<file path="config.mk">
export PLATFORM = ihp-sg13g2
export DESIGN_NAME = i2s_dac_tx
export DESIGN_NICKNAME = d
export VERILOG_FILES = /design/src/rtl/i2s_pkg.sv /design/src/rtl/i2s_clk_gen.sv /design/src/rtl/i2s_dac_tx.sv
export SDC_FILE = /design/constraint.sdc
export NUM_CORES = 1
export LEC_CHECK = 0
export BUFFER_PORTS_ARGS = -buffer_cell sg13g2_buf_2
export CAP_MARGIN = 20
export CORE_ASPECT_RATIO = 1.75
export CORE_MARGIN = 18
export CORE_UTILIZATION = 55
export CTS_BUF_LIST = sg13g2_buf_16
export DETAILED_ROUTE_END_ITERATION = 10
export PLACE_DENSITY = 0.79
export REMOVE_ABC_BUFFERS = 1
export SETUP_SLACK_MARGIN = 0.5
export SYNTH_ARGS = -nofsm -noshare
export SYNTH_HDL_FRONTEND = slang
export SYNTH_SLANG_ARGS = --single-unit
</file>
<file path="constraint.sdc">
create_clock -name clock -period 2.36 [get_ports clock]
set_input_delay 0.236 -clock clock [delete_from_list [all_inputs] [get_ports clock]]
set_output_delay 0.236 -clock clock [all_outputs]
set_load 0.01 [all_outputs]
</file>
<file path="src/rtl/i2s_pkg.sv">
// Shared types and slot-mapping helper for the I2S DAC transmitter.
// I2S_TX_LEFT_JUSTIFIED_EN selects left-justified framing with lrclk=1 on the left slot.
package i2s_pkg;

   localparam int unsigned SLOT_W     = 32;
   localparam int unsigned FRAME_BITS = 64;
   localparam int unsigned BIT_CNT_W  = 6;

   typedef enum logic {
      StIdle = 1'b0,
      StRun  = 1'b1
   } state_e;

`ifdef I2S_TX_LEFT_JUSTIFIED_EN
   localparam logic LRCLK_LEFT = 1'b1;
`else
   localparam logic LRCLK_LEFT = 1'b0;
`endif

   // MSB-first sample bit index driven at bit_cnt, or -1 for slot padding.
   function automatic int slot_bit(input int unsigned sample_w,
                                   input logic [BIT_CNT_W-1:0] bit_cnt);
      int pos;
      pos = int'(bit_cnt) % int'(SLOT_W);
`ifdef I2S_TX_LEFT_JUSTIFIED_EN
      if (pos < int'(sample_w)) begin
         return pos;
      end
`else
      // Standard I2S delays the MSB by one bclk after the lrclk edge.
      if ((pos >= 1) && (pos <= int'(sample_w))) begin
         return pos - 1;
      end
`endif
      return -1;
   endfunction

endpackage

</file>
<file path="src/rtl/i2s_clk_gen.sv">
// Clock-enable divider producing bclk, a fall strobe and the 0..63 bit counter.
// Held at zero while en_i is low.
module i2s_clk_gen
   import i2s_pkg::*;
#(
   parameter int unsigned BCLK_DIV = 16
) (
   input  logic                 clock,
   input  logic                 reset,
   input  logic                 en_i,
   output logic                 bclk_o,
   output logic                 bclk_fall_o,
   output logic [BIT_CNT_W-1:0] bit_cnt_o
);

   localparam int unsigned     DivW    = $clog2(BCLK_DIV);
   localparam logic [DivW-1:0] DivLast = DivW'(BCLK_DIV - 1);

   logic [DivW-1:0]      div_cnt_q, div_cnt_d;
   logic                 bclk_q, bclk_d;
   logic [BIT_CNT_W-1:0] bit_cnt_q, bit_cnt_d;
   logic                 div_tc;

   always_comb begin : div_next
      div_tc    = (div_cnt_q == DivLast);
      div_cnt_d = div_cnt_q;
      bclk_d    = bclk_q;
      bit_cnt_d = bit_cnt_q;
      if (!en_i) begin
         div_cnt_d = '0;
         bclk_d    = 1'b0;
         bit_cnt_d = '0;
      end else if (div_tc) begin
         div_cnt_d = '0;
         bclk_d    = ~bclk_q;
         if (bclk_q) begin
            bit_cnt_d = bit_cnt_q + BIT_CNT_W'(1);
         end
      end else begin
         div_cnt_d = div_cnt_q + DivW'(1);
      end
   end

   always_ff @(posedge clock) begin : div_regs
      if (reset) begin
         div_cnt_q <= '0;
         bclk_q    <= 1'b0;
         bit_cnt_q <= '0;
      end else begin
         div_cnt_q <= div_cnt_d;
         bclk_q    <= bclk_d;
         bit_cnt_q <= bit_cnt_d;
      end
   end

   // Strobe is high in the cycle whose closing edge drives bclk low.
   assign bclk_fall_o = en_i && div_tc && bclk_q;
   assign bclk_o      = bclk_q;
   assign bit_cnt_o   = bit_cnt_q;

endmodule

</file>
<file path="src/rtl/i2s_dac_tx.sv">
// I2S serialiser for the ADAU1761 DAC path; bclk/lrclk are clock-enable divided from clock.
// Define I2S_TX_LEFT_JUSTIFIED_EN for left-justified framing (lrclk=1 marks the left slot).
module i2s_dac_tx
   import i2s_pkg::*;
#(
   parameter int unsigned BCLK_DIV = 16,
   parameter int unsigned SAMPLE_W = 24
) (
   input  logic                clock,
   input  logic                reset,
   input  logic [SAMPLE_W-1:0] in_left,
   input  logic [SAMPLE_W-1:0] in_right,
   input  logic                in_valid,
   output logic                in_ready,
   output logic                bclk,
   output logic                lrclk,
   output logic                sdata,
   output logic                underrun
);

   localparam int unsigned IdxW = (SAMPLE_W > 1) ? $clog2(SAMPLE_W) : 1;

   state_e               state_q, state_d;
   logic                 pend_full_q, pend_full_d;
   logic [SAMPLE_W-1:0]  pend_left_q, pend_left_d;
   logic [SAMPLE_W-1:0]  pend_right_q, pend_right_d;
   logic [SAMPLE_W-1:0]  left_q, left_d;
   logic [SAMPLE_W-1:0]  right_q, right_d;
   logic                 lrclk_q, lrclk_d;
   logic                 sdata_q, sdata_d;
   logic                 underrun_q, underrun_d;

   logic                 clk_en;
   logic                 first_load;
   logic                 bclk_fall;
   logic                 accept;
   logic                 load;
   logic                 update;
   logic [BIT_CNT_W-1:0] bit_cnt;
   logic [BIT_CNT_W-1:0] tx_bit;
   logic [SAMPLE_W-1:0]  tx_word;
   logic [IdxW-1:0]      word_idx;
   int                   slot_idx;

   i2s_clk_gen #(
      .BCLK_DIV(BCLK_DIV)
   ) u_clk_gen (
      .clock      (clock),
      .reset      (reset),
      .en_i       (clk_en),
      .bclk_o     (bclk),
      .bclk_fall_o(bclk_fall),
      .bit_cnt_o  (bit_cnt)
   );

   always_ff @(posedge clock) begin : state_reg
      if (reset) begin
         state_q <= StIdle;
      end else begin
         state_q <= state_d;
      end
   end

   always_comb begin : state_next
      state_d = state_q;
      unique case (state_q)
         StIdle:  if (pend_full_q) state_d = StRun;
         StRun:   state_d = StRun;
         default: state_d = StIdle;
      endcase
   end

   always_comb begin : state_out
      clk_en     = 1'b0;
      first_load = 1'b0;
      unique case (state_q)
         StIdle:  first_load = pend_full_q;
         StRun:   clk_en = 1'b1;
         default: ;
      endcase
   end

   always_comb begin : data_next
      accept = in_valid && !pend_full_q;
      update = first_load || (clk_en && bclk_fall);
      load   = first_load ||
               (clk_en && bclk_fall && (bit_cnt == BIT_CNT_W'(FRAME_BITS - 1)));
      // Outputs are registered, so they are computed for the bit that starts at the fall.
      tx_bit = first_load ? '0 : bit_cnt + BIT_CNT_W'(1);

      pend_full_d  = pend_full_q;
      pend_left_d  = pend_left_q;
      pend_right_d = pend_right_q;
      if (load) begin
         pend_full_d = 1'b0;
      end
      if (accept) begin
         pend_full_d  = 1'b1;
         pend_left_d  = in_left;
         pend_right_d = in_right;
      end

      left_d     = left_q;
      right_d    = right_q;
      underrun_d = 1'b0;
      if (load) begin
         if (pend_full_q) begin
            left_d  = pend_left_q;
            right_d = pend_right_q;
         end else begin
            underrun_d = 1'b1;
         end
      end

      tx_word  = tx_bit[BIT_CNT_W-1] ? right_d : left_d;
      slot_idx = slot_bit(SAMPLE_W, tx_bit);
      word_idx = IdxW'(int'(SAMPLE_W) - 1 - slot_idx);

      lrclk_d = lrclk_q;
      sdata_d = sdata_q;
      if (update) begin
         lrclk_d = tx_bit[BIT_CNT_W-1] ? ~LRCLK_LEFT : LRCLK_LEFT;
         sdata_d = (slot_idx < 0) ? 1'b0 : tx_word[word_idx];
      end
   end

   always_ff @(posedge clock) begin : data_regs
      if (reset) begin
         pend_full_q  <= 1'b0;
         pend_left_q  <= '0;
         pend_right_q <= '0;
         left_q       <= '0;
         right_q      <= '0;
         lrclk_q      <= 1'b1;
         sdata_q      <= 1'b0;
         underrun_q   <= 1'b0;
      end else begin
         pend_full_q  <= pend_full_d;
         pend_left_q  <= pend_left_d;
         pend_right_q <= pend_right_d;
         left_q       <= left_d;
         right_q      <= right_d;
         lrclk_q      <= lrclk_d;
         sdata_q      <= sdata_d;
         underrun_q   <= underrun_d;
      end
   end

   assign in_ready = !pend_full_q;
   assign lrclk    = lrclk_q;
   assign sdata    = sdata_q;
   assign underrun = underrun_q;

endmodule

</file>
<file path="ihp-sg13g2_excerpts/config.mk">
# From ihp-sg13g2/config.mk (excerpt)
# A value set with ?= is a default, which the design's own settings replace.
export DONT_USE_CELLS += \
sg13g2_lgcp_1 \
sg13g2_sighold \
sg13g2_slgcp_1 \
sg13g2_dfrbp_2
export IO_PLACER_V ?= Metal2
export IO_PLACER_H ?= Metal3
export MIN_ROUTING_LAYER    ?= Metal2
export MAX_ROUTING_LAYER    ?= Metal5
</file>
<file path="ihp-sg13g2_excerpts/tech.lef">
# From ihp-sg13g2/lef/sg13g2_tech.lef (excerpt)
LAYER Metal2
  TYPE ROUTING ;
  DIRECTION VERTICAL ;
  PITCH 0.48 ;
  WIDTH 0.20 ;
END Metal2
LAYER Metal3
  TYPE ROUTING ;
  DIRECTION HORIZONTAL ;
  PITCH 0.42 ;
  WIDTH 0.20 ;
END Metal3
LAYER Metal4
  TYPE ROUTING ;
  DIRECTION VERTICAL ;
  PITCH 0.48 ;
  WIDTH 0.20 ;
END Metal4
LAYER Metal5
  TYPE ROUTING ;
  DIRECTION HORIZONTAL ;
  PITCH 0.42 ;
  WIDTH 0.20 ;
END Metal5
# From ihp-sg13g2/lef/sg13g2_stdcell.lef (excerpt)
SITE CoreSite
  CLASS CORE ;
  SIZE 0.48 BY 3.78 ;
END CoreSite
</file>
<file path="ihp-sg13g2_excerpts/setRC.tcl">
# From ihp-sg13g2/setRC.tcl (excerpt)
# Resistance in kohm and capacitance in pF, per um of wire. Final timing uses extracted values instead.
set_layer_rc -layer Metal2 -resistance 2.53519E-03 -capacitance 1.69121E-04
set_layer_rc -layer Metal3 -resistance 1.54329E-03 -capacitance 1.82832E-04
set_layer_rc -layer Metal4 -resistance 6.31424E-04 -capacitance 1.66454E-04
set_layer_rc -layer Metal5 -resistance 6.84051E-04 -capacitance 8.57431E-05
set_wire_rc -signal -resistance 2.07259E-03 -capacitance 1.73072E-04
set_wire_rc -clock -resistance 2.48603E-03 -capacitance 1.44812E-04
</file>
<file path="ihp-sg13g2_excerpts/cells.lib">
/* Parts of the Liberty data used for synthesis and timing (excerpt, values as in the source). It
   holds, for a selection of cell families, the type with the most total area after synthesis (run
   1). It also covers part of the worst setup path after synthesis (run 1). Delay tables are given
   for some arcs of that path. Other cells, attributes and tables are omitted. */
/* ihp-sg13g2/lib/sg13g2_stdcell_typ_1p20V_25C.lib */
library (sg13g2_stdcell_typ_1p20V_25C) {
  delay_model : table_lookup;
  capacitive_load_unit (1,pf);
  leakage_power_unit : "1pW";
  time_unit : "1ns";
  voltage_unit : "1V";
  nom_temperature : 25;
  nom_voltage : 1.2;
  operating_conditions (sg13g2_stdcell_typ_1p20V_25C) {
    process : 1;
    temperature : 25;
    voltage : 1.2;
  }
  lu_table_template (TIMING_DELAY_7x7ds1) {
    variable_1 : input_net_transition;
    variable_2 : total_output_net_capacitance;
  }
  cell (sg13g2_a21oi_1) {
    area : 9.072;
    cell_leakage_power : 114.477;
    pin (Y) {
      direction : "output";
      function : "!((A1*A2)+B1)";
      max_capacitance : 0.3;
    }
    pin (A1) {
      direction : "input";
      capacitance : 0.00301392;
    }
    pin (A2) {
      direction : "input";
      capacitance : 0.00304949;
    }
    pin (B1) {
      direction : "input";
      capacitance : 0.00287829;
    }
  }
  cell (sg13g2_buf_4) {
    area : 14.5152;
    pin (X) {
      direction : "output";
      function : "A";
      max_capacitance : 1.2;
      timing () {
        related_pin : "A";
        timing_sense : positive_unate;
        timing_type : combinational;
        cell_fall (TIMING_DELAY_7x7ds1) {
          index_1 ("0.0186, 0.0966, 0.174, 0.3294, 0.6408, 1.263, 2.5074");
          index_2 ("0.001, 0.0936, 0.156, 0.2592, 0.432, 0.72, 1.2");
          values ( \
            "0.0624446, 0.126646, 0.162059, 0.219971, 0.3164, 0.47678, 0.744084", \
            "0.0998451, 0.165055, 0.200625, 0.258456, 0.354944, 0.515315, 0.782426", \
            "0.124525, 0.191821, 0.227359, 0.285247, 0.381483, 0.541902, 0.809068", \
            "0.159644, 0.231784, 0.267445, 0.325087, 0.421314, 0.581694, 0.848629", \
            "0.206049, 0.287523, 0.324136, 0.381138, 0.476863, 0.636349, 0.903047", \
            "0.260422, 0.356317, 0.393672, 0.451581, 0.546171, 0.704788, 0.970741", \
            "0.316414, 0.433542, 0.476436, 0.536923, 0.632485, 0.792146, 1.05667" \
          );
        }
      }
    }
    pin (A) {
      direction : "input";
      capacitance : 0.00370215;
    }
  }
  cell (sg13g2_dfrbpq_1) {
    area : 48.9888;
    cell_leakage_power : 510.516;
    pin (Q) {
      direction : "output";
      function : "IQ";
      max_capacitance : 0.3;
    }
    pin (CLK) {
      direction : "input";
      capacitance : 0.00276968;
    }
    pin (D) {
      direction : "input";
      capacitance : 0.00141962;
    }
    pin (RESET_B) {
      direction : "input";
      capacitance : 0.00508666;
    }
    ff (IQ,IQN) {
      clear : "RESET_B'";
      clocked_on : "CLK";
      next_state : "D";
    }
  }
  cell (sg13g2_nand2_1) {
    area : 7.2576;
    cell_leakage_power : 81.2456;
    pin (Y) {
      direction : "output";
      function : "!(A*B)";
      max_capacitance : 0.3;
    }
    pin (A) {
      direction : "input";
      capacitance : 0.00288593;
    }
    pin (B) {
      direction : "input";
      capacitance : 0.00297812;
    }
  }
  cell (sg13g2_nand3_1) {
    area : 9.072;
    pin (Y) {
      direction : "output";
      function : "!(A*B*C)";
      max_capacitance : 0.3;
      timing () {
        related_pin : "B";
        timing_sense : negative_unate;
        timing_type : combinational;
        cell_fall (TIMING_DELAY_7x7ds1) {
          index_1 ("0.0186, 0.0966, 0.174, 0.3294, 0.6408, 1.263, 2.5074");
          index_2 ("0.001, 0.0234, 0.039, 0.0648, 0.108, 0.18, 0.3");
          values ( \
            "0.0533148, 0.188643, 0.281644, 0.435409, 0.692412, 1.12095, 1.83511", \
            "0.0793009, 0.223065, 0.316535, 0.470481, 0.727995, 1.15692, 1.87092", \
            "0.0964369, 0.254611, 0.349713, 0.504202, 0.761771, 1.19054, 1.9057", \
            "0.119542, 0.308527, 0.411013, 0.569884, 0.82877, 1.25777, 1.97299", \
            "0.151558, 0.395689, 0.514605, 0.689952, 0.960926, 1.39386, 2.10871", \
            "0.19783, 0.52577, 0.675432, 0.886294, 1.19177, 1.65365, 2.38264", \
            "0.268195, 0.709684, 0.911292, 1.18024, 1.55747, 2.09096, 2.88425" \
          );
        }
      }
    }
    pin (A) {
      direction : "input";
      capacitance : 0.00287977;
    }
    pin (B) {
      direction : "input";
      capacitance : 0.00300949;
    }
    pin (C) {
      direction : "input";
      capacitance : 0.00297917;
    }
  }
}
</file>
* The excerpt's cells in the synthesized netlist (run 1)
Cells by type:
- dfrbpq_1 | count 112, area of all instances 5486.7 um^2
- nand2_1 | count 199, area of all instances 1444.3 um^2
- a21oi_1 | count 101, area of all instances 916.3 um^2
- nand3_1 | count 14, area of all instances 127.0 um^2
- buf_4 | count 6, area of all instances 87.1 um^2
- types not in the excerpt (26) | count 178, area of all instances 2086.4 um^2
- total | count 610, area of all instances 10147.8 um^2

* Slew, load and delay along the worst setup path after synthesis (run 1)
No wires, ideal clock.
Launch: path type flip-flop to flip-flop, clock arrival at the launching flip-flop 0.0000 ns
Arcs:
- dfrbpq_1 | timing arc CLK -> Q, edge in and out rise -> rise, input transition 0.0000 ns, fanout 1, load 0.0173 pF, arc delay 0.1948 ns
- buf_16 | timing arc A -> X, edge in and out rise -> rise, input transition 0.0798 ns, fanout 10, load 0.0442 pF, arc delay 0.0942 ns
- nand3_1 | timing arc B -> Y, edge in and out rise -> fall, input transition 0.0276 ns, fanout 3, load 0.0079 pF, arc delay 0.0984 ns
- or4_1 | timing arc A -> X, edge in and out fall -> fall, input transition 0.0896 ns, fanout 1, load 0.0036 pF, arc delay 0.2201 ns
- buf_4 | timing arc A -> X, edge in and out fall -> fall, input transition 0.0439 ns, fanout 6, load 0.0213 pF, arc delay 0.0887 ns
- and2_1 | timing arc B -> X, edge in and out fall -> fall, input transition 0.0319 ns, fanout 1, load 0.0036 pF, arc delay 0.0740 ns
- buf_4 | timing arc A -> X, edge in and out fall -> fall, input transition 0.0231 ns, fanout 8, load 0.0384 pF, arc delay 0.0906 ns
- mux2_1 | timing arc S -> X, edge in and out fall -> rise, input transition 0.0437 ns, fanout 1, load 0.0028 pF, arc delay 0.1319 ns
- mux4_1 | timing arc A0 -> X, edge in and out rise -> rise, input transition 0.0317 ns, fanout 1, load 0.0028 pF, arc delay 0.1495 ns
- mux2_1 | timing arc A0 -> X, edge in and out rise -> rise, input transition 0.0353 ns, fanout 1, load 0.0031 pF, arc delay 0.0918 ns
- nand4_1 | timing arc D -> Y, edge in and out rise -> fall, input transition 0.0330 ns, fanout 1, load 0.0030 pF, arc delay 0.1033 ns
- a22oi_1 | timing arc B2 -> Y, edge in and out fall -> rise, input transition 0.0784 ns, fanout 1, load 0.0014 pF, arc delay 0.0728 ns
End of the path: arrival 1.4101 ns, required time 2.2331 ns, path slack 0.8229 ns

==> impl_metrics.json, run 1 <==
{
  "dp_hpwl_um": 14500,
  "final.min_clock_period_ns": 1.75,
  "cts-root-buf": "buf_16",
  "clock_power_share_pct": 34.0,
  "htreeDepth": 4,
  "num_vias": 4562,
  "crit_path_start_kind": "flop",
  "synth_top_area_cell": "dfrbpq_1",
  "fin_skew_ns": 0.0105,
  "synth.most_common_cell": "nand2_1",
  "arrival_ns": 1.83,
  "wl_per_cell_um": 22.3,
  "power.switching_uw": 718,
  "power.share.combinational_pct": 6.6,
  "critPathMaxFanout": 8,
  "synthTopCellsByCount": "nand2_1 (199), dfrbpq_1 (112), a21oi_1 (101)",
  "synth.cell_area_sq_mm": 0.0101,
  "grt_setup_unrepaired": "true",
  "clock-sinks": 112,
  "p_per_area_mw_per_mm2": 372,
  "grt_first_pass_wirelength_um": 28900,
  "drv_fanout": 1,
  "pwr-share-seq_pct": 59.4,
  "max_slew_margin_pct": 81.0,
  "worst_slack_ns": 0.614,
  "portBuffers": 55,
  "yosys_most_used_dff": "dfrbpq_1",
  "ant_nets": 0,
  "fin_util_pct": 67.4,
  "drive_above_1_share_pct": 10.0,
  "yosysSeqAreaShare_pct": 54.1,
  "clockBufferDepth": 2,
  "ir_drop_mv": 3.43,
  "layout.cells.non_filler": 809,
  "syn-instance-count": 610,
  "finalCritPeriodShare_pct": 74.0,
  "synth.distinct_cells": 31,
  "cts_tree": "done",
  "clk_pin_slew_ns": 0.03,
  "ios": 56,
  "viasPerCell": 5.64,
  "critical_path_class": "flop to flop",
  "taps": 0,
  "dieHeight_um": 216,
  "tightest_slew_ns": 0.475,
  "drv_slew": 0,
  "holdWs_ns": 0.185,
  "synth_top_cell_area_share_pct": 54.1,
  "crit_path_max_incr_delay_ns": 0.25,
  "grt_usage_pct": 8.65,
  "grt_max_degree": 17,
  "synth_area_leaders": "dfrbpq_1 (54%), nand2_1 (14%), a21oi_1 (9.0%)",
  "setup_violations": 0,
  "p_leak_uw": 0.434,
  "fp.dieArea_sq_mm": 0.0299,
  "gp_congestion": 0.489,
  "syn_avg_cell_area_sq_um": 16.6,
  "finalSetupTns_ns": 0,
  "drt-pass1-iter-count": 5,
  "die_width_um": 139,
  "internal_power_uw": 3830,
  "critPathRequiredTime_ns": 2.45,
  "ys_warn_count": 1,
  "antenna_found_initial": 0,
  "synth-seq-cells": 112,
  "clock_latency_ns": 0.22,
  "drt_iter0_markers": 240,
  "cp-end-kind": "flop",
  "drc": 0,
  "dp.cells": 787,
  "diodes": 0,
  "min_path_type": "input port to flop",
  "core-area_sq_mm": 0.0182,
  "violations": "max-fanout violations",
  "drt_wl_total_um": 18000,
  "grt_pass1_vias": 4495,
  "worstPathCellList": "nand3_1 -> or4_1 -> nand2_1 -> buf_2 -> nand2_1 -> a21o_1 -> nand4_1 -> nand4_1 -> a22oi_1",
  "syn2layout_area_growth_pct": 20.6,
  "postCtsHoldBufs": 0,
  "outcome": "finished with violations",
  "hold_violations": 0,
  "cts_inserted_buffers": 17,
  "start_util_pct": 55.9,
  "layout.nets": 862,
  "dp_slack_ns": 0.485,
  "nFillCells": 876,
  "cpMaxStageDelayCell": "dfrbpq_1",
  "max_freq_mhz": 573,
  "sw_frac_of_total_pct": 15.8,
  "row_count": 47,
  "drv_cap": 0,
  "grt_overflow": 0
}
## sequential cells by signal, summed over array words and instances (netlist names)
name / count
u_clk_gen.div_cnt_q: 4
u_clk_gen.bit_cnt_o: 6
right_q: 24
u_clk_gen.bclk_o: 1
state_q: 1
underrun: 1
sdata: 1
left_q: 24
lrclk: 1
pend_right_q: 24
pend_full_q: 1
pend_left_q: 24
## power groups by stage
stage | Sequential, uW | Clock [uW] | Combinational, uW
after floorplan | 2710 | 0 | 178
after global placement | 2720 | 0 | 280
after detailed placement | 2720 | 0 | 290
after CTS | 2700 | 1570 | 292
after global routing | 2710 | 1640 | 334
final | 2700 | 1550 | 299
## cell usage in the layout, fill, tap and decap left out, types with 2 or more instances in the layout
master    netlist  routed
a21o_1          3       3
a21oi_1       101     100
a221oi_1        6       6
a22oi_1         3       3
and2_1          7       6
buf_1          29      62
buf_16          1      17
buf_2          13      58
buf_4           6       2
dfrbpq_1      112     112
inv_1           8       8
mux2_1         18      18
mux4_1          8       8
nand2_1       199     199
nand2b_1        4       4
nand3_1        14      14
nand3b_1        2       2
nand4_1         5       5
nor2_1         29      29
nor2b_1         3       3
nor3_1          7       6
o21ai_1        11      11
or2_1           2       2
or4_1           2       2
tiehi           1     112
xnor2_1         8       8
xor2_1          3       3
## kinds of logic after synthesis
| kind of cell | share of synthesized area (%) |
|---|---|
| xor+xnor | 1.57 |
| flops | 54.1 |
| other cells | 0.0715 |
| mux | 6.22 |
| buf+inv | 5.44 |
| simple gates | 21.1 |
| compound gates | 11.6 |
## timing repair
item / 4_1_cts / 5_1_grt
cloned: 0 / 0
setup buffers: 0 / 5
pin swaps: 0 / 2
gates resized for setup: 2 / 2
endpoints found under the setup margin: 2 / 8
## final cells by class
type                       instances  area [sq um]  share of cell area (%)
multi-input combinational        438          4120                    33.6
inverter                           8          43.5                   0.356
sequential                       112          5490                    44.8
clock buffer                      17           771                    6.30
timing repair buffer             122          1010                    8.21
tie                              112           813                    6.64
## final timing paths
check | startpoint | endpoint | slack [ns] | depth (start not counted)
hold reg to reg | right_q[6]$_SDFF_PP0_ | right_q[6]$_SDFF_PP0_ | 0.29 | 2
setup reg to reg | u_clk_gen.bit_cnt_o[1]$_SDFFE_PP0P_ | sdata$_SDFFE_PP0P_ | 0.61 | 9
hold / removal | in_right[6] | pend_right_q[6]$_SDFFE_PP0P_ | 0.19 | 3
setup / recovery | u_clk_gen.bit_cnt_o[1]$_SDFFE_PP0P_ | sdata$_SDFFE_PP0P_ | 0.61 | 9
## critical path: cells and delay by family (launching register included)
kind,cells,cell delay (ns)
buffers and inverters,1,0.18
AND/OR/NAND/NOR,6,0.92
flip-flops,1,0.25
AO/OA/AOI/OAI,2,0.25
## metal layers
layer | track usage, % | vias to the layer above | routed length [um]
Metal2 | 26.4 | 1966 | 10700
Metal5 | 0 | - | 10
Metal3 | 10.3 | 170 | 6240
Metal4 | 0.321 | 2 | 1040
Metal1 | - | 2424 | -
## metrics by stage
stage / cell area (sq um) / total power (uW)
2_1_floorplan: 10400 / 2880
3_3_place_gp: 11400 / 3000
3_5_place_dp: 11400 / 3010
4_1_cts: 12200 / 4560
5_1_grt: 12200 / 4680
6_report: 12200 / 4550
No activity file was read; power rests on OpenSTA's default activity.
==> run 2: changes to the inputs <==
Clock period 2.36 ns to 1.8 ns, I/O delays scaled along.
==> run 2 against run 1 <==
Against the previous run:
- the flow still finishes with violations (max-fanout violations)
- hold slack worse by 0.055 ns
- sequential cell count unchanged
- global-route usage up 1.0 points
- critical endpoint unchanged
- largest power group unchanged
==> impl_metrics.json, run 2 (synthesized netlist as in run 1, its figures left out) <==
{
  "outcome": "finished with violations",
  "violations": "max-fanout violations",
  "max_freq_mhz": 628,
  "critPathMaxFanout": 6,
  "max_slew_margin_pct": 87.6,
  "grt_first_pass_wirelength_um": 32200,
  "final_cell_mix": "nand2_1 (164), tiehi (112), dfrbpq_1 (100)",
  "setup_violations": 0,
  "grt_max_degree": 17,
  "core-area_sq_mm": 0.0182,
  "fp.dieArea_sq_mm": 0.0299,
  "holdWs_ns": 0.130,
  "pwr-share-seq_pct": 57.8,
  "die_width_um": 139,
  "drv_cap": 0,
  "drive_above_1_share_pct": 24.5,
  "viasPerCell": 6.01,
  "dieHeight_um": 216,
  "cts_tree": "done",
  "drv_slew": 0,
  "diodes": 0,
  "start_util_pct": 55.9,
  "portBuffers": 55,
  "gp_congestion": 0.490,
  "cts_inserted_buffers": 17,
  "ir_drop_mv": 7.81,
  "min_path_type": "input port to flop",
  "grt_setup_unrepaired": "true",
  "rrSetupSlack_ns": 0.21,
  "p_per_area_mw_per_mm2": 454,
  "clock-sinks": 112,
  "grt_overflow": 0,
  "clk_pin_slew_ns": 0.03,
  "cp-end-kind": "flop",
  "layout.cells.non_filler": 857,
  "layout.nets": 910,
  "clock_latency_ns": 0.22,
  "power.share.combinational_pct": 9.0,
  "p_leak_uw": 0.399,
  "antenna_found_initial": 0,
  "sw_frac_of_total_pct": 16.5,
  "nFillCells": 723,
  "p_total_uw": 6140,
  "dp_hpwl_um": 14900,
  "drv_fanout": 1,
  "taps": 0,
  "power.switching_uw": 1010,
  "drc": 0,
  "internal_power_uw": 5130,
  "wl_per_cell_um": 25.8,
  "htreeDepth": 4,
  "cts-root-buf": "buf_16",
  "fin_skew_ns": 0.00695,
  "arrival_ns": 1.68,
  "ios": 56,
  "critical_path_class": "flop to flop",
  "syn2layout_area_growth_pct": 33.3,
  "layout_commonest_cell": "nand2_1",
  "drt-pass1-iter-count": 5,
  "ant_nets": 0,
  "critPathRequiredTime_ns": 1.89,
  "dp.cells": 789,
  "hold_violations": 0,
  "crit_path_start_kind": "flop",
  "final.min_clock_period_ns": 1.59,
  "clockBufferDepth": 2,
  "grt_pass1_vias": 4926,
  "clock_power_share_pct": 33.1,
  "tightest_slew_ns": 0.311,
  "grt_usage_pct": 9.65,
  "drt_wl_total_um": 22100,
  "row_count": 47,
  "finalCritPeriodShare_pct": 88.4,
  "drt_iter0_markers": 422,
  "num_vias": 5150
}
## run 2: changes by cell type in the layout (fill, tap and decap cells not counted), sizes merged
| cell | delta |
|---|---|
| buf | +48 |
## run 2: critical path: stages (launching register included)
cell and delay (ns):
dfrbpq_2 0.23, nand2b_2 0.14, nand3_1 0.15, buf_1 0.10
buf_1 0.06, buf_1 0.06, buf_1 0.06, buf_1 0.06
buf_1 0.07, buf_1 0.08, nand2_2 0.05, a21oi_2 0.06
a221oi_1 0.11, o21ai_1 0.09, o21ai_1 0.06, a22oi_1 0.09
## run 2: metal layers
metal   vias to the layer above  wire [um]  GRT usage, %
Metal4                        0       2530          1.57
Metal3                      298       7330          11.4
Metal5                        -          0             0
Metal1                     2531          -             -
Metal2                     2321      12200          28.4
## run 2: path summary, 6_finish.rpt
path | startpoint | cells after the start | endpoint
worst max-delay path | state_q$_SDFF_PP0_ | 15 | sdata$_SDFFE_PP0P_
worst min-delay path | in_left[10] | 3 | pend_left_q[10]$_SDFFE_PP0P_
worst max register to register | state_q$_SDFF_PP0_ | 15 | sdata$_SDFFE_PP0P_
worst min register to register | pend_right_q[12]$_SDFFE_PP0P_ | 2 | right_q[12]$_SDFF_PP0_
## run 2: what timing repair did
| action | 4_1_cts | 5_1_grt |
|---|---|---|
| gates cloned | 0 | 0 |
| setup buffers | 34 | 17 |
| hold buffers | 0 | 0 |
| gates resized for setup | 64 | 86 |
| pin swaps | 23 | 39 |
| endpoints found under the setup margin | 50 | 53 |
## run 2: power groups by stage
stage	registers [uW]	clock network, uW	logic (uW)
6_report	3550	2030	554
5_1_grt	3560	2150	600
4_1_cts	3550	2050	467
3_5_place_dp	3570	0	401
3_3_place_gp	3570	0	388
2_1_floorplan	3550	0	233
## run 2: layout make-up
cell class / count / area [sq um] / share of cell area, %
Inverter: 8 / 45.4 / 0.335
Timing Repair Buffer: 170 / 1900 / 14.1
Tie cell: 112 / 813 / 6.01
Sequential cell: 112 / 5510 / 40.7
Clock buffer: 17 / 771 / 5.70
Multi-Input combinational cell: 438 / 4490 / 33.2
## run 2: metrics by stage
| step | utilization (%) | setup TNS [ns] | cell area, sq um | setup WS (ns) |
|---|---|---|---|---|
| after floorplan | - | -0.175 | 10400 | -0.175 |
| after global placement | 63.4 | 0 | 11500 | 0.0508 |
| after detailed placement | 63.4 | 0 | 11500 | 0.0502 |
| after CTS | 70.8 | 0 | 12900 | 0.283 |
| after global routing | 74.5 | 0 | 13500 | 0.167 |
| final | 74.5 | 0 | 13500 | 0.208 |
==> run 3: changes to the inputs <==
Settings changed: PLACE_DENSITY 0.79 to 0.78.
==> run 3 against run 2 <==
Against the previous run:
- the flow still finishes with violations (max-fanout violations)
- via count is 1.7% higher
- die area stayed put
- routed wire length is 5.1% higher
- fmax is 2.4% lower
- final area is 0.83% higher
- critical endpoint unchanged
- largest power group unchanged
==> impl_metrics.json, run 3 (synthesized netlist as in run 1, its figures left out) <==
{
  "cp-end-kind": "flop",
  "drv_fanout": 1,
  "grt_first_pass_wirelength_um": 32100,
  "max_freq_mhz": 613,
  "drt_iter0_markers": 490,
  "finalCritPeriodShare_pct": 90.6,
  "clock-sinks": 112,
  "min_path_type": "input port to flop",
  "drive_above_1_share_pct": 25.1,
  "placed_cell_area_sq_mm": 0.0115,
  "outcome": "finished with violations",
  "p_per_area_mw_per_mm2": 453,
  "crit_path_start_kind": "flop",
  "layout_commonest_cell": "nand2_1",
  "p_leak_uw": 0.390,
  "ant_nets": 0,
  "critPathRequiredTime_ns": 1.89,
  "seq_area_sq_mm": 0.00551,
  "critical_path_class": "flop to flop",
  "antenna_found_initial": 0,
  "design_area_sq_mm": 0.0136,
  "layout.cells.non_filler": 858,
  "drt-pass1-iter-count": 4,
  "die_width_um": 139,
  "htreeDepth": 4,
  "arrival_ns": 1.72,
  "cts-root-buf": "buf_16",
  "highest_layer": "Metal5",
  "wl_per_cell_um": 27.1,
  "rrSetupSlack_ns": 0.17,
  "wl_metal2_um": 12900,
  "syn2layout_area_growth_pct": 34.4,
  "fp.dieArea_sq_mm": 0.0299,
  "final.min_clock_period_ns": 1.63,
  "ir_drop_mv": 6.04,
  "worst_slack_ns": 0.169,
  "holdWs_ns": 0.130,
  "portBuffers": 55,
  "nFillCells": 730,
  "crit_start": "u_clk_gen.bit_cnt_o[2]$_SDFFE_PP0P_",
  "clk_pin_slew_ns": 0.03,
  "dp_slack_ns": 0.0713,
  "row_count": 47,
  "tightest_slew_ns": 0.224,
  "start_util_pct": 55.9,
  "final_cell_mix": "nand2_1 (163), tiehi (112), dfrbpq_1 (100)",
  "r2r-end": "sdata$_SDFFE_PP0P_",
  "max_slew_margin_pct": 91.1,
  "grt_max_degree": 17,
  "grt_setup_unrepaired": "true",
  "multi_input_area_sq_mm": 0.00451,
  "ios": 56,
  "cts_tree": "done",
  "gp_congestion": 0.506,
  "drv_cap": 0,
  "num_vias": 5238,
  "setup_violations": 0,
  "wl_metal3_um": 7480,
  "wl_metal4_um": 2790,
  "postCtsHoldBufs": 0,
  "drt_wl_total_um": 23200,
  "grt_pass1_vias": 4814,
  "grt_usage_pct": 9.63,
  "clockBufferDepth": 2,
  "violations": "max-fanout violations",
  "reg2reg_from": "u_clk_gen.bit_cnt_o[2]$_SDFFE_PP0P_",
  "critPathMaxFanout": 6,
  "cts_inserted_buffers": 17,
  "grt_overflow": 0,
  "hold_violations": 0,
  "viasPerCell": 6.10,
  "dp_hpwl_um": 15000,
  "r2r_cells": 9,
  "fin_skew_ns": 0.00808,
  "drv_slew": 0,
  "core-area_sq_mm": 0.0182,
  "layout.nets": 911,
  "taps": 0,
  "diodes": 0,
  "dp.cells": 794,
  "dieHeight_um": 216,
  "fin_util_pct": 75.1,
  "cp-endpoint": "sdata$_SDFFE_PP0P_",
  "clock_latency_ns": 0.22,
  "drc": 0
}
run 3: area by class of cell:
cell class	instances	share of cell area, %
Sequential cell	112	40.4
Clock buffer	17	5.65
Multi-Input combinational cell	438	33.1
Inverter	8	0.333
Timing Repair Buffer	171	14.6
Tie cell	112	5.96
run 3: layer usage:
metal,GRT usage [%],up-vias
Metal1,-,2523
Metal2,29.4,2362
Metal3,11.0,346
Metal4,0.914,7
Metal5,0,-
run 3: stage by stage:
step / total power, uW / TNS [ns]
after floorplan: 3780 / -0.175
final: 6180 / 0
after detailed placement: 3960 / 0
after global routing: 6340 / 0
after CTS: 6060 / 0
after global placement: 3950 / 0
run 3: worst min-delay path by stage:
stage,to,cells past startpoint,slack (ns),start
3_3_place_gp,left_q[18]$_SDFF_PP0_,2,0.28,left_q[18]$_SDFF_PP0_
2_1_floorplan,left_q[10]$_SDFF_PP0_,1,0.23,reset
5_1_grt,pend_left_q[9]$_SDFFE_PP0P_,3,0.12,in_left[9]
4_1_cts,pend_left_q[17]$_SDFFE_PP0P_,3,0.11,in_left[17]
6_report,pend_left_q[18]$_SDFFE_PP0P_,3,0.13,in_left[18]
3_5_place_dp,right_q[11]$_SDFF_PP0_,2,0.29,right_q[11]$_SDFF_PP0_
run 3: repair_timing:
item / CTS / global route
setup buffers: 25 / 22
resized for setup: 64 / 108
endpoints found under the setup margin: 54 / 67
pin swaps: 15 / 46
run 3: report_power, final:
part,switching [uW],internal [uW]
Clock,682,1360
Sequential,53.6,3500
Combinational,300,288
Total,1040,5150
run 3: critical path: stages, from the launching register on:
cell and delay [ns]:
dfrbpq_2 0.22, nand3_1 0.13, buf_1 0.11, nand3b_1 0.12, a21oi_2 0.18, buf_1 0.16, a21oi_1 0.10, o21ai_1 0.18
nand4_1 0.19, a22oi_1 0.11
